[src/rtl/fp_add_pipe.sv]
// fp_add_pipe: three-stage pipelined IEEE-754 style adder/subtractor.
//   S1 unpack / compare / align, S2 add / subtract, S3 normalise / round / pack.
//   Round-to-nearest-even, canonical quiet NaN, flags {invalid, overflow,
//   underflow, inexact} travel with the result.
// Configuration macro: FP_ADD_SUBNORMAL_EN
//   defined   -> subnormal operands and results are supported
//   undefined -> subnormal operands read as signed zero, tiny results flush
module fp_add_pipe #(
  parameter int EXP_W = 8,
  parameter int MAN_W = 23
) (
  input  logic                   clk,
  input  logic                   rst_n,
  input  logic                   in_valid,
  output logic                   in_ready,
  input  logic [EXP_W+MAN_W:0]   a,
  input  logic [EXP_W+MAN_W:0]   b,
  input  logic                   op_sub,
  output logic                   out_valid,
  input  logic                   out_ready,
  output logic [EXP_W+MAN_W:0]   result,
  output logic [3:0]             flags
);

`ifdef FP_ADD_SUBNORMAL_EN
  localparam bit SUB_EN = 1'b1;
`else
  localparam bit SUB_EN = 1'b0;
`endif

  localparam int W       = 1 + EXP_W + MAN_W;
  localparam int SW      = MAN_W + 4;          // hidden, fraction, G, R, S
  localparam int SH_MAX  = MAN_W + 3;          // alignment shift saturation
  localparam int EXP_TOP = (1 << EXP_W) - 1;   // all-ones exponent as int

  localparam logic [EXP_W-1:0] EXP_ONES = '1;
  localparam logic [W-1:0]     QNAN     = {1'b0, EXP_ONES, 1'b1, {(MAN_W-1){1'b0}}};

  typedef struct packed {
    logic             sign;
    logic             nan;
    logic             snan;
    logic             inf;
    logic             flushed;   // non-zero subnormal read as zero
    logic [EXP_W-1:0] exp;       // effective exponent
    logic [MAN_W:0]   sig;       // hidden bit + fraction
  } unpacked_t;

  typedef struct packed {
    logic             special;
    logic [W-1:0]     spec_res;
    logic             spec_invalid;
    logic             sign;
    logic             eff_sub;
    logic             flushed;
    logic [EXP_W-1:0] exp;
    logic [SW-1:0]    sx;
    logic [SW-1:0]    sy;
  } s1_t;

  typedef struct packed {
    logic             special;
    logic [W-1:0]     spec_res;
    logic             spec_invalid;
    logic             sign;
    logic             eff_sub;
    logic             flushed;
    logic [EXP_W-1:0] exp;
    logic [SW:0]      sum;       // carry + SW bits
  } s2_t;

  function automatic unpacked_t unpack(input logic [W-1:0] v, input logic flip);
    unpacked_t        u;
    logic [EXP_W-1:0] e;
    logic [MAN_W-1:0] f;
    e         = v[W-2:MAN_W];
    f         = v[MAN_W-1:0];
    u.sign    = v[W-1] ^ flip;
    u.nan     = (e == EXP_ONES) && (f != '0);
    u.snan    = u.nan && !f[MAN_W-1];
    u.inf     = (e == EXP_ONES) && (f == '0);
    u.flushed = 1'b0;
    if (e != '0) begin
      u.exp = e;
      u.sig = {1'b1, f};
    end else if (SUB_EN) begin
      u.exp = {{(EXP_W-1){1'b0}}, 1'b1};
      u.sig = {1'b0, f};
    end else begin
      u.exp     = '0;
      u.sig     = '0;
      u.flushed = (f != '0);
    end
    return u;
  endfunction

  // Number of leading zeros above the hidden-bit position.
  function automatic int lzc(input logic [SW-1:0] v);
    int n;
    n = SW;
    for (int i = 0; i < SW; i++) begin
      if (v[i]) n = SW - 1 - i;
    end
    return n;
  endfunction

  logic v1, v2, v3;
  s1_t  s1_d, s1_q;
  s2_t  s2_d, s2_q;

  assign out_valid = v3;
  assign in_ready  = out_ready | ~v3;

  // ---------------- S1: unpack, order by magnitude, align ----------------
  unpacked_t        ua, ub;
  logic             a_big;
  logic [MAN_W:0]   sig_x, sig_y;
  logic [EXP_W-1:0] exp_y;
  logic [SW-1:0]    ext_y, shifted;
  logic             lost;
  logic             inf_clash;
  int               diff;

  // Select the larger operand and shift the smaller one into alignment.
  // NOTE: every variable gets a default at the top of an always_comb so no path can infer a latch.
  always_comb begin
    s1_d      = '0;
    ua        = unpack(a, 1'b0);
    ub        = unpack(b, op_sub);
    a_big     = {ua.exp, ua.sig} >= {ub.exp, ub.sig};
    sig_x     = a_big ? ua.sig : ub.sig;
    sig_y     = a_big ? ub.sig : ua.sig;
    exp_y     = a_big ? ub.exp : ua.exp;
    inf_clash = ua.inf & ub.inf & (ua.sign ^ ub.sign);

    s1_d.eff_sub = ua.sign ^ ub.sign;
    s1_d.sign    = a_big ? ua.sign : ub.sign;
    s1_d.flushed = ua.flushed | ub.flushed;
    s1_d.exp     = a_big ? ua.exp : ub.exp;

    diff = int'(s1_d.exp) - int'(exp_y);
    if (diff > SH_MAX) diff = SH_MAX;
    ext_y   = {sig_y, 3'b000};
    shifted = ext_y >> diff;
    lost    = |(ext_y & ~({SW{1'b1}} << diff));
    s1_d.sx = {sig_x, 3'b000};
    s1_d.sy = {shifted[SW-1:1], shifted[0] | lost};

    // NaN and infinity outcomes bypass the arithmetic datapath.
    if (ua.nan || ub.nan || inf_clash) begin
      s1_d.special      = 1'b1;
      s1_d.spec_res     = QNAN;
      s1_d.spec_invalid = ua.snan | ub.snan | inf_clash;
    end else if (ua.inf) begin
      s1_d.special  = 1'b1;
      s1_d.spec_res = {ua.sign, EXP_ONES, {MAN_W{1'b0}}};
    end else if (ub.inf) begin
      s1_d.special  = 1'b1;
      s1_d.spec_res = {ub.sign, EXP_ONES, {MAN_W{1'b0}}};
    end
  end

  // ---------------- S2: magnitude add or subtract ----------------
  // Larger minus smaller keeps the difference non-negative.
  always_comb begin
    s2_d.special      = s1_q.special;
    s2_d.spec_res     = s1_q.spec_res;
    s2_d.spec_invalid = s1_q.spec_invalid;
    s2_d.sign         = s1_q.sign;
    s2_d.eff_sub      = s1_q.eff_sub;
    s2_d.flushed      = s1_q.flushed;
    s2_d.exp          = s1_q.exp;
    s2_d.sum          = s1_q.eff_sub ? ({1'b0, s1_q.sx} - {1'b0, s1_q.sy})
                                     : ({1'b0, s1_q.sx} + {1'b0, s1_q.sy});
  end

  // ---------------- S3: normalise, round, pack ----------------
  logic [W-1:0]   res_d;
  logic [3:0]     flags_d;
  logic [SW-1:0]  norm;
  logic [MAN_W:0] mant, mant_f;
  logic [MAN_W+1:0] mant_r;
  logic           guard, rs, rnd, tiny, inexact;
  int             exp_i, sh;

  // Normalise the sum, round to nearest-even and resolve the exception cases.
  always_comb begin
    res_d   = '0;
    flags_d = '0;
    norm    = '0;
    exp_i   = int'(s2_q.exp);
    sh      = 0;
    if (s2_q.sum[SW]) begin
      norm  = {s2_q.sum[SW:2], s2_q.sum[1] | s2_q.sum[0]};
      exp_i = exp_i + 1;
    end else begin
      sh = lzc(s2_q.sum[SW-1:0]);
      if (sh > exp_i - 1) sh = exp_i - 1;   // stop at the minimum normal exponent
      norm  = s2_q.sum[SW-1:0] << sh;
      exp_i = exp_i - sh;
    end
    tiny    = ~norm[SW-1];
    guard   = norm[2];
    rs      = norm[1] | norm[0];
    inexact = guard | rs | s2_q.flushed;
    mant    = norm[SW-1:3];
    rnd     = guard & (rs | mant[0]);
    mant_r  = {1'b0, mant} + {{(MAN_W+1){1'b0}}, rnd};
    if (mant_r[MAN_W+1]) begin
      mant_f = mant_r[MAN_W+1:1];
      exp_i  = exp_i + 1;
    end else begin
      mant_f = mant_r[MAN_W:0];
    end

    if (s2_q.special) begin
      res_d   = s2_q.spec_res;
      flags_d = {s2_q.spec_invalid, 3'b000};
    end else if (s2_q.sum == '0) begin
      // Exact cancellation gives +0; equal-signed zeros keep their sign.
      res_d   = {s2_q.sign & ~s2_q.eff_sub, {(W-1){1'b0}}};
      flags_d = {2'b00, s2_q.flushed, s2_q.flushed};
    end else if (exp_i >= EXP_TOP) begin
      res_d   = {s2_q.sign, EXP_ONES, {MAN_W{1'b0}}};
      flags_d = 4'b0101;
    end else if (tiny && !SUB_EN) begin
      res_d   = {s2_q.sign, {(W-1){1'b0}}};
      flags_d = 4'b0011;
    end else begin
      res_d   = {s2_q.sign, (mant_f[MAN_W] ? EXP_W'(exp_i) : {EXP_W{1'b0}}),
                 mant_f[MAN_W-1:0]};
      flags_d = {2'b00, tiny & inexact, inexact};
    end
  end

  // Pipeline registers: every stage moves together, or all hold on a stall.
  // NOTE: non-blocking assignments make each stage capture the pre-edge value of the one before it.
  always_ff @(posedge clk or negedge rst_n) begin
    if (!rst_n) begin
      v1     <= 1'b0;
      v2     <= 1'b0;
      v3     <= 1'b0;
      s1_q   <= '0;
      s2_q   <= '0;
      result <= '0;
      flags  <= '0;
    end else if (in_ready) begin
      v1     <= in_valid;
      s1_q   <= s1_d;
      v2     <= v1;
      s2_q   <= s2_d;
      v3     <= v2;
      result <= res_d;
      flags  <= flags_d;
    end
  end

endmodule

[config.mk]
export PLATFORM = asap7
export DESIGN_NAME = fp_add_pipe
export DESIGN_NICKNAME = d
export VERILOG_FILES = /design/src/rtl/fp_add_pipe.sv
export SDC_FILE = /design/constraint.sdc
export NUM_CORES = 1
export LEC_CHECK = 0
export BUFFER_PORTS_ARGS = -buffer_cell BUFx2_ASAP7_75t_R
export CAP_MARGIN = 10
export CORE_ASPECT_RATIO = 1.75
export CORE_UTILIZATION = 30
export CORNER = BC
export CTS_CLUSTER_DIAMETER = 5
export DETAILED_ROUTE_END_ITERATION = 8
export HOLD_SLACK_MARGIN = 6.0
export PLACE_DENSITY = 0.5
export SLEW_MARGIN = 15
export SYNTH_ARGS = -nofsm -noshare
export SYNTH_HDL_FRONTEND = slang
export SYNTH_SLANG_ARGS = --single-unit
[constraint.sdc]
# times in ps, capacitances in fF
create_clock -name clk -period 1399 [get_ports clk]
set_input_delay 139.9 -clock clk [delete_from_list [all_inputs] [get_ports clk]]
set_output_delay 139.9 -clock clk [all_outputs]
set_load 3 [all_outputs]
==> impl_metrics.ini, run 1 <==
[global_route]
grt_pass1_wl_mm = 10.9
grtUsageTotal = 0.0887
first_global_vias = 18700
grt_max_degree = 77
overflow = 0

[floorplan]
die_h_um = 40.5
initial_core_util = 0.302
dieWidth_um = 24.0
rows = 142
core_um2 = 841
die_area_um2 = 971
pin_count = 107

[synth]
synth.avg_cell_area_um2 = 0.119
yosys_warnings = 1
netlist_instances = 2127
async_flop_share = 1.00
yosys_most_used_dff = DFFASRHQNx1
yosysSeqAreaShare = 0.221
synth-seq-cells = 148
synth.cell_area_um2 = 254
ys_types = 51

[sta]
finalHoldViolations = 0
tightest_slew_ps = 221
skew_ps = 7.50
setup_tns_ps = 0
fmax_mhz = 1250
fin_crit_sh = 0.573
setup_viol = 0
setup_ws_ps = 597
grt_setup_unrepaired = no
period_needed_ps = 802
slew_violations = 0
maxSlewHeadroom = 0.308

[power_and_ir_drop]
clkPwrFrac = 0.139
p_leak_nw = 157
p_seq_frac = 0.197
combPwrFrac = 0.664
power.density_nw_per_um2 = 5540
p_int_mw = 0.831
power.switching_mw = 0.681
switching_share = 0.450
max-vdd-ir-drop_mv = 2.11

[clock_tree]
cts-htree-levels = 4
cts_setup_buffers = 0
clockBufferDepth = 2
cts_tree = built
cts_hold_buf = 0
cts_buffers = 17
cts_resized = 0
clk_latency_ps = 65
cts_root_buffer = BUFx8
clk_pin_slew_ps = 12
cts.sinks = 148

[setup_path]
worstPathRequired_ps = 1450
worstSetupStartpointType = input port
cp_slowest_cell = OR4x1
r2r_end = result[0]
rr_startpoint = s2_q[19]
crit_path_start = b[28]
crit_arrival_ps = 852
crit_top_cell = OA211x2
crit_chain = BUFx2 -> OR4x1 -> OR2x2 -> AND2x2 -> OA21x2 -> AO32x1 -> AO221x1 -> OAI21x1 -> OA21x2 -> OAI21x1 -> OA211x2 -> OA211x2 -> AOI211x1 -> BUFx3 -> NAND2x1 -> OA211x2 -> OR3x1 -> OA211x2 -> OR5x1 -> OA33x2
cpPeakStageDelay_ps = 73
worst_r2r_path_depth = 18
reg2reg_slack_ps = 623
crit_fanout = 42
critPathKind = input port to register
cp-end-kind = register

[placed_design]
portBuffers = 106
routabilityCongestion = 0.620
place_hpwl_mm = 5.87
pre_cts_ws_ps = 555

[final_layout]
syn_to_final_growth_pct = 7.56
layout_commonest_cell = AO21x1
most-common-layout-cells = 227 x AO21x1, 176 x INVx1, 148 x DFFASRHQNx1, 148 x TIEHIx1, 146 x NAND2x1
fin_nets = 2312
antenna_cells = 0
drive_gt1_frac = 0.342

[worst_hold_path]
min_from = v2
min_to = out_valid
hold_class = register to register
whs_path_depth = 1

[routing]
dr.pass1.iters = 4
drtIter0Drc = 545
drc = 0
avgViaCountPerCell = 8.17
dr_total_vias = 20700
totalWireLength_mm = 7.34
wl_per_cell_um = 2.89
antenna_left = 0

[job]
cap_violations = 0

[status]
status = completed
-- routing by layer --
layer | global-route usage | vias to the layer above | wire length, µm
M4 | 0.0132 | 148 | 356
M6 | 0 | 0 | 0
M5 | 0.0263 | 0 | 264
M7 | 0 | - | 0
M1 | - | 7790 | -
M2 | 0.164 | 11800 | 2430
M3 | 0.219 | 957 | 4290
-- power by group through the flow --
stage / Clock, mW / Sequential (mW) / Combinational, mW
floorplan: 0 / 0.251 / 0.929
global placement: 0 / 0.299 / 0.996
detailed placement: 0 / 0.300 / 1.00
CTS: 0.214 / 0.297 / 1.00
global route: 0.219 / 0.302 / 1.04
finish: 0.211 / 0.297 / 1.00
-- worst max-delay path by stage --
stage	end	slack, ps	cells after the start
finish	s1_q[0]	597	20
global route	s1_q[0]	586	20
CTS	s1_q[0]	618	20
detailed placement	s1_q[0]	555	20
global placement	s1_q[0]	560	20
floorplan	s1_q[0]	715	24
-- layout make-up --
type	instances	area, µm²
Inverter	177	7.76
Multi-Input combinational cell	1629	177
Sequential cell	148	56.1
Clock buffer	18	5.54
Timing Repair Buffer	119	8.94
Tie cell	148	6.47
Tap cell	284	8.28
Clock inverter	14	3.03
Fill cell	4045	567
-- flip-flops by register name, indices dropped and copies added (netlist names) --
| name | cells |
|---|---|
| v1 | 1 |
| result | 32 |
| flags | 4 |
| v2 | 1 |
| s1_q | 66 |
| s2_q | 43 |
| out_valid | 1 |
-- cell families after synthesis --
| family | Yosys count | synth area share |
|---|---|---|
| AOI/OAI and AO/OA | 789 | 0.361 |
| buffers and inverters | 349 | 0.0821 |
| and+or+nand+nor | 698 | 0.250 |
| other | 1 | 0.000172 |
| DFF | 148 | 0.221 |
| xor gates and xnor gates | 95 | 0.0601 |
| adders and majority gates | 47 | 0.0252 |
-- per-stage QoR --
step	hold WS (ps)	area (µm²)	total power, mW	utilization	std cells
after floorplan	35.6	260	1.18	-	2274
after global placement	36.8	265	1.30	0.315	2505
after detailed placement	36.7	265	1.30	0.315	2505
after CTS	34.9	273	1.51	0.325	2537
after global routing	33.2	273	1.56	0.325	2537
final	32.3	273	1.51	0.325	2537
-- cells in the mapped netlist, types with 12 or more instances --
library cell  instances  area share
AND2x2              137       0.047
AND3x1              112       0.039
AND4x1               24      0.0096
AO21x1              227       0.078
AO221x1              31       0.018
AO22x1               19      0.0098
AO32x1               66       0.030
AOI211x1             39       0.027
AOI21x1              47       0.022
AOI22x1              12      0.0069
BUFx2               152       0.044
BUFx3                15      0.0052
DFFASRHQNx1         148        0.22
INVx1               177       0.030
MAJx2                44       0.023
NAND2x1             146       0.050
NOR2x1               73       0.025
OA211x2             114       0.052
OA21x2              113       0.045
OA22x2               15      0.0086
OAI21x1              63       0.029
OR2x2                59       0.020
OR3x1                82       0.028
OR4x1                28       0.011
OR5x1                13      0.0060
XNOR2x2              66       0.042
XOR2x2               28       0.018
-- critical path, delay by kind of cell --
| kind | cells | cell delay, ps |
|---|---|---|
| simple gates | 6 | 269 |
| buf+inv | 2 | 51 |
| compound gates | 12 | 349 |
No activity file was read; power rests on OpenSTA's default activity.
==> run 2: changes to the inputs <==
==> constraint.sdc (replaced) <==
# times in ps, capacitances in fF
create_clock -name clk -period 740 [get_ports clk]
set_input_delay 74 -clock clk [delete_from_list [all_inputs] [get_ports clk]]
set_output_delay 74 -clock clk [all_outputs]
set_load 3 [all_outputs]
==> run 2 against run 1 <==
  * Setup slack got worse by 550 ps
  * Clock power increased by 86%
  * Non-clock buffer count increased by 29
  * Cell area increased by 1.0%
  * Utilization increased by 0.34 points
  * Final cell count increased by 1.1%
  * Sequential power increased by 84%
  * Via count increased by 1.4%
  * First-iteration DRC count increased by 1.7%
  * Highest routed layer is now M7
==> impl_metrics.ini, run 2 (synthesis results as in run 1) <==
[global_route]
first_global_vias = 19000
grtUsageTotal = 0.0930
overflow = 0
grt_pass1_wl_mm = 11.3
grt_max_degree = 76

[setup_path]
crit_chain = AND5x1 -> XNOR2x2 -> AOI21x1 -> AND4x2 -> AO21x1 -> AO221x2 -> OAI21x1 -> BUFx3 -> AOI211x1 -> NAND2x1 -> AO21x1 -> AO32x1 -> OR3x1 -> OR4x1 -> OR4x1 -> OR5x1 -> AND4x2 -> OA211x2 -> AO32x1
cp_num_cells = 19
worstPathRequired_ps = 794
worst_r2r_path_depth = 19
critPathKind = register to register
cpPeakStageDelay_ps = 70
cp-end-kind = register
crit_family = simple AND/OR/NAND/NOR gates
cp_slowest_cell = DFFASRHQNx1
crit_fanout = 23
worstSetupStartpointType = register
crit_buf_inv = 1
crit_arrival_ps = 743

[routing]
dr.pass1.iters = 4
wl_per_cell_um = 2.99
dr_total_vias = 21000
drtIter0Drc = 554
avgViaCountPerCell = 8.19
totalWireLength_mm = 7.67
antenna_left = 0
drc = 0

[final_layout]
syn_to_final_growth_pct = 8.68
post-route-util = 0.328
top_regs = s1_q: 66 flops, s2_q: 43 flops, result: 32 flops
largest_reg_flops = 66
layout_commonest_cell = AO21x1
most-common-layout-cells = 227 x AO21x1, 176 x INVx1, 148 x DFFASRHQNx1, 148 x TIEHIx1, 146 x NAND2x1
top_register = s1_q
fin_nets = 2341
antenna_cells = 0
final-instance-count-excl-fill = 2566
drive_gt1_frac = 0.350

[clock_tree]
cts_tree = built
cts_resized = 0
clockBufferDepth = 2
clk_pin_slew_ps = 11
clk_latency_ps = 66
cts_hold_buf = 0
cts.sinks = 148
cts_root_buffer = BUFx8
cts-htree-levels = 4
cts_buffers = 17
cts_setup_buffers = 0

[floorplan]
initial_core_util = 0.302
die_h_um = 40.5
core_um2 = 841
die_area_um2 = 971
dieWidth_um = 24.0
rows = 142
pin_count = 107

[sta]
period_needed_ps = 689
fmax_mhz = 1450
tightest_slew_ps = 244
setup_tns_ps = 0
slew_violations = 0
grt_setup_unrepaired = no
maxSlewHeadroom = 0.237
fin_crit_sh = 0.931
finalHoldViolations = 0
skew_ps = 9.17
setup_ws_ps = 50.8
setup_viol = 0

[worst_hold_path]
whs_path_depth = 2
hold_class = input port to register

[status]
status = completed

[placed_design]
portBuffers = 106
pre_cts_ws_ps = 59.8
place_hpwl_mm = 6.26
dp.cells = 2534
routabilityCongestion = 0.628

[power_and_ir_drop]
max-vdd-ir-drop_mv = 4.38
p_leak_nw = 160
power.density_nw_per_um2 = 10400

[job]
cap_violations = 0
[run 2: cell count changes in the layout (fill, tap and decap cells not counted), sizes merged]
cell | before | now
BUF | 137 | 165
CKINVDC | 7 | 9
INV | 184 | 183
[run 2: layout make-up]
cell class,count,area [µm²]
Sequential cell,148,56.1
Tap cell,284,8.28
Tie cell,148,6.47
Multi-Input combinational cell,1629,177
Timing Repair Buffer,148,11.5
Clock buffer,17,5.31
Clock inverter,15,3.50
Fill cell,4081,565
Inverter,177,7.76
[run 2: routing by layer]
layer  routed length [µm]  GRT usage  vias up
M6                      1          0        4
M7                     10    0.00107        -
M2                   2410      0.168    12000
M3                   4480      0.228     1010
M5                    384     0.0350        8
M1                      -          -     7847
M4                    382     0.0118      178
[run 2: through the flow]
step / area (µm²) / power [mW] / hold slack [ps]
detailed placement: 267 / 2.49 / 38.4
finish: 276 / 2.88 / 22.7
CTS: 276 / 2.88 / 15.5
global placement: 267 / 2.48 / 37.4
global route: 276 / 2.98 / 18.7
floorplan: 260 / 2.23 / 35.6
[run 2: worst reg2reg max path, delay by kind of cell, from the launching register on]
kind,cells,stage delay [ps]
xor gates and xnor gates,1,30
buffers and inverters,1,27
DFF,1,70
and+or+nand+nor,8,271
AOI/OAI and AO/OA,9,283
[run 2: worst paths after layout]
kind,from,to,slack [ps]
max in group asynchronous,rst_n,s2_q[30],556
worst min-delay path,in_valid,v1,23
worst min register to register,s1_q[58],s2_q[32],38
worst max-delay path,s2_q[31],result[6],51
worst max register to register,s2_q[31],result[6],51
min in group asynchronous,rst_n,result[5],35
[run 2: where the power goes]
group | switching [mW] | internal [mW]
Combinational | 0.996 | 0.947
Sequential | 0.141 | 0.405
Clock | 0.168 | 0.225
Total | 1.31 | 1.58
==> run 3: changes to the inputs <==
--- a/config.mk
+++ b/config.mk
@@ -12,8 +12,10 @@
 export CORNER = BC
 export CTS_CLUSTER_DIAMETER = 5
 export DETAILED_ROUTE_END_ITERATION = 8
+export GPL_TIMING_DRIVEN = 0
 export HOLD_SLACK_MARGIN = 6.0
 export PLACE_DENSITY = 0.5
+export REMOVE_ABC_BUFFERS = 1
 export SLEW_MARGIN = 15
 export SYNTH_ARGS = -nofsm -noshare
 export SYNTH_HDL_FRONTEND = slang
==> run 3 against run 2 <==
  * Worst hold slack worse by 4.9 ps
  * Combinational power about the same
  * Power down 0.42%
  * Largest power group unchanged
==> impl_metrics.ini, run 3 (synthesis results as in run 1) <==
[power_and_ir_drop]
switching_share = 0.445
clkPwrFrac = 0.134
power.density_nw_per_um2 = 10400
power.switching_mw = 1.28
p_leak_nw = 161
combPwrFrac = 0.670
p_int_mw = 1.59
p_seq_frac = 0.196
max-vdd-ir-drop_mv = 3.06

[sta]
maxSlewHeadroom = 0.294
period_needed_ps = 731
grt_setup_unrepaired = no
fin_crit_sh = 0.987
tightest_slew_ps = 226
finalHoldViolations = 0
fmax_mhz = 1370
slew_violations = 0
setup_viol = 0
skew_ps = 10.5

[final_layout]
layout_commonest_cell = AO21x1
final-instance-count-excl-fill = 2551
top_register = s1_q
drive_gt1_frac = 0.347
regArea_um2 = 56.1
top_regs = s1_q: 66 flops, s2_q: 43 flops, result: 32 flops
fin_nets = 2327
syn_to_final_growth_pct = 8.73
most-common-layout-cells = 227 x AO21x1, 175 x INVx1, 148 x DFFASRHQNx1, 148 x TIEHIx1, 145 x NAND2x1
n_fill_cell = 4058
multi_input_area_um2 = 177
post-route-util = 0.328
fin_area_um2 = 276
largest_reg_flops = 66
antenna_cells = 0

[global_route]
grt_pass1_wl_mm = 10.8
first_global_vias = 18800
gr-usage-m2 = 0.162
grt_busiest_layer = M3
use_m4 = 0.0101
overflow = 0
grt_max_degree = 55
grtUsageTotal = 0.0878
m3_usage = 0.219

[setup_path]
worstPathRequired_ps = 794
worstSetupStartpointType = input port
crit_chain = BUFx2 -> OR4x1 -> OR2x2 -> AND2x2 -> OA21x2 -> AO32x1 -> AO221x1 -> OA211x2 -> OA211x2 -> OR4x1 -> OA211x2 -> OA211x2 -> AOI211x1 -> BUFx6f -> BUFx6f -> BUFx6f -> NAND2x2 -> OA211x2 -> OR3x1 -> OA211x2 -> OR5x1 -> OA33x2
crit_fanout = 33
cp_slowest_cell = OR4x1
critPathKind = input port to register
cp-end-kind = register
crit_top_cell = OA211x2
cpPeakStageDelay_ps = 72
crit_arrival_ps = 784

[routing]
totalWireLength_mm = 7.31
wl_per_cell_um = 2.87
drc = 0
avgViaCountPerCell = 8.12
dr_total_vias = 20700
dr.pass1.iters = 4
antenna_left = 0
drtIter0Drc = 475

[status]
status = completed

[floorplan]
rows = 142
initial_core_util = 0.302
core_um2 = 841
die_h_um = 40.5
dieWidth_um = 24.0
pin_count = 107
die_area_um2 = 971

[clock_tree]
clockBufferDepth = 2
cts.sinks = 148
clk_latency_ps = 67
clk_pin_slew_ps = 13
cts_buffers = 17
cts_tree = built
cts-htree-levels = 4
cts_root_buffer = BUFx8

[worst_hold_path]
hold_class = input port to async pin

[placed_design]
placed_cell_area_um2 = 266
portBuffers = 106
routabilityCongestion = 0.608
place_hpwl_mm = 5.70
dp.cells = 2503

[job]
cap_violations = 0
## run 3: area by class of cell
class	instances	area share
repair buffers	130	0.0445
clock buffers	20	0.0206
well taps	284	0.0300
tie cells	148	0.0234
inverters	177	0.0284
multi-input cells	1633	0.643
clock inverters	11	0.00697
flip-flops and latches	148	0.203
## run 3: repair_timing
action | in CTS | in global routing
hold buffers | 0 | 0
setup buffers | 7 | 4
gates cloned | 3 | 1
pin swaps | 0 | 0
setup endpoints to repair | 58 | 23
gates resized for setup | 5 | 2
## run 3: through the flow
| step | setup TNS [ps] | total power, mW | hold slack [ps] | setup slack [ps] |
|---|---|---|---|---|
| finish | 0 | 2.87 | 17.9 | 9.37 |
| global route | 0 | 2.97 | 19.6 | 2.04 |
| CTS | 0 | 2.87 | 18.8 | 11.9 |
| detailed placement | -6587 | 2.47 | 37.0 | -142 |
| global placement | -49300 | 2.48 | 36.7 | -489 |
| floorplan | -8674 | 2.18 | 35.6 | -117 |
## run 3: path summary, 6_finish.rpt
kind | startpoint | slack [ps] | to | cells past startpoint
max | b[28] | 9 | s1_q[0] | 22
min | rst_n | 18 | s1_q[65] | 1
max reg2reg | s2_q[8] | 15 | result[0] | 18
min reg2reg | v2 | 37 | out_valid | 1
max in group asynchronous | rst_n | 619 | s1_q[37] | 2
min in group clk | in_valid | 24 | v1 | 2
## run 3: worst max-delay path, delay by kind of cell
| family | cells | cell delay (ps) |
|---|---|---|
| AO/OA/AOI/OAI | 11 | 301 |
| AND/OR/NAND/NOR | 7 | 282 |
| buffers and inverters | 4 | 77 |
## run 3: layer usage
metal	wire [µm]	vias to the layer above
M6	0	0
M3	4350	859
M5	286	0
M7	0	-
M1	-	7826
M4	292	124
M2	2380	11900
## run 3: power by group through the flow
| stage | combinational [mW] | clock (mW) | sequential (mW) |
|---|---|---|---|
| 3_5_place_dp | 1.89 | 0 | 0.579 |
| 6_report | 1.92 | 0.384 | 0.564 |
| 2_1_floorplan | 1.63 | 0 | 0.543 |
| 5_1_grt | 2.00 | 0.400 | 0.574 |
| 3_3_place_gp | 1.90 | 0 | 0.579 |
| 4_1_cts | 1.91 | 0.391 | 0.567 |
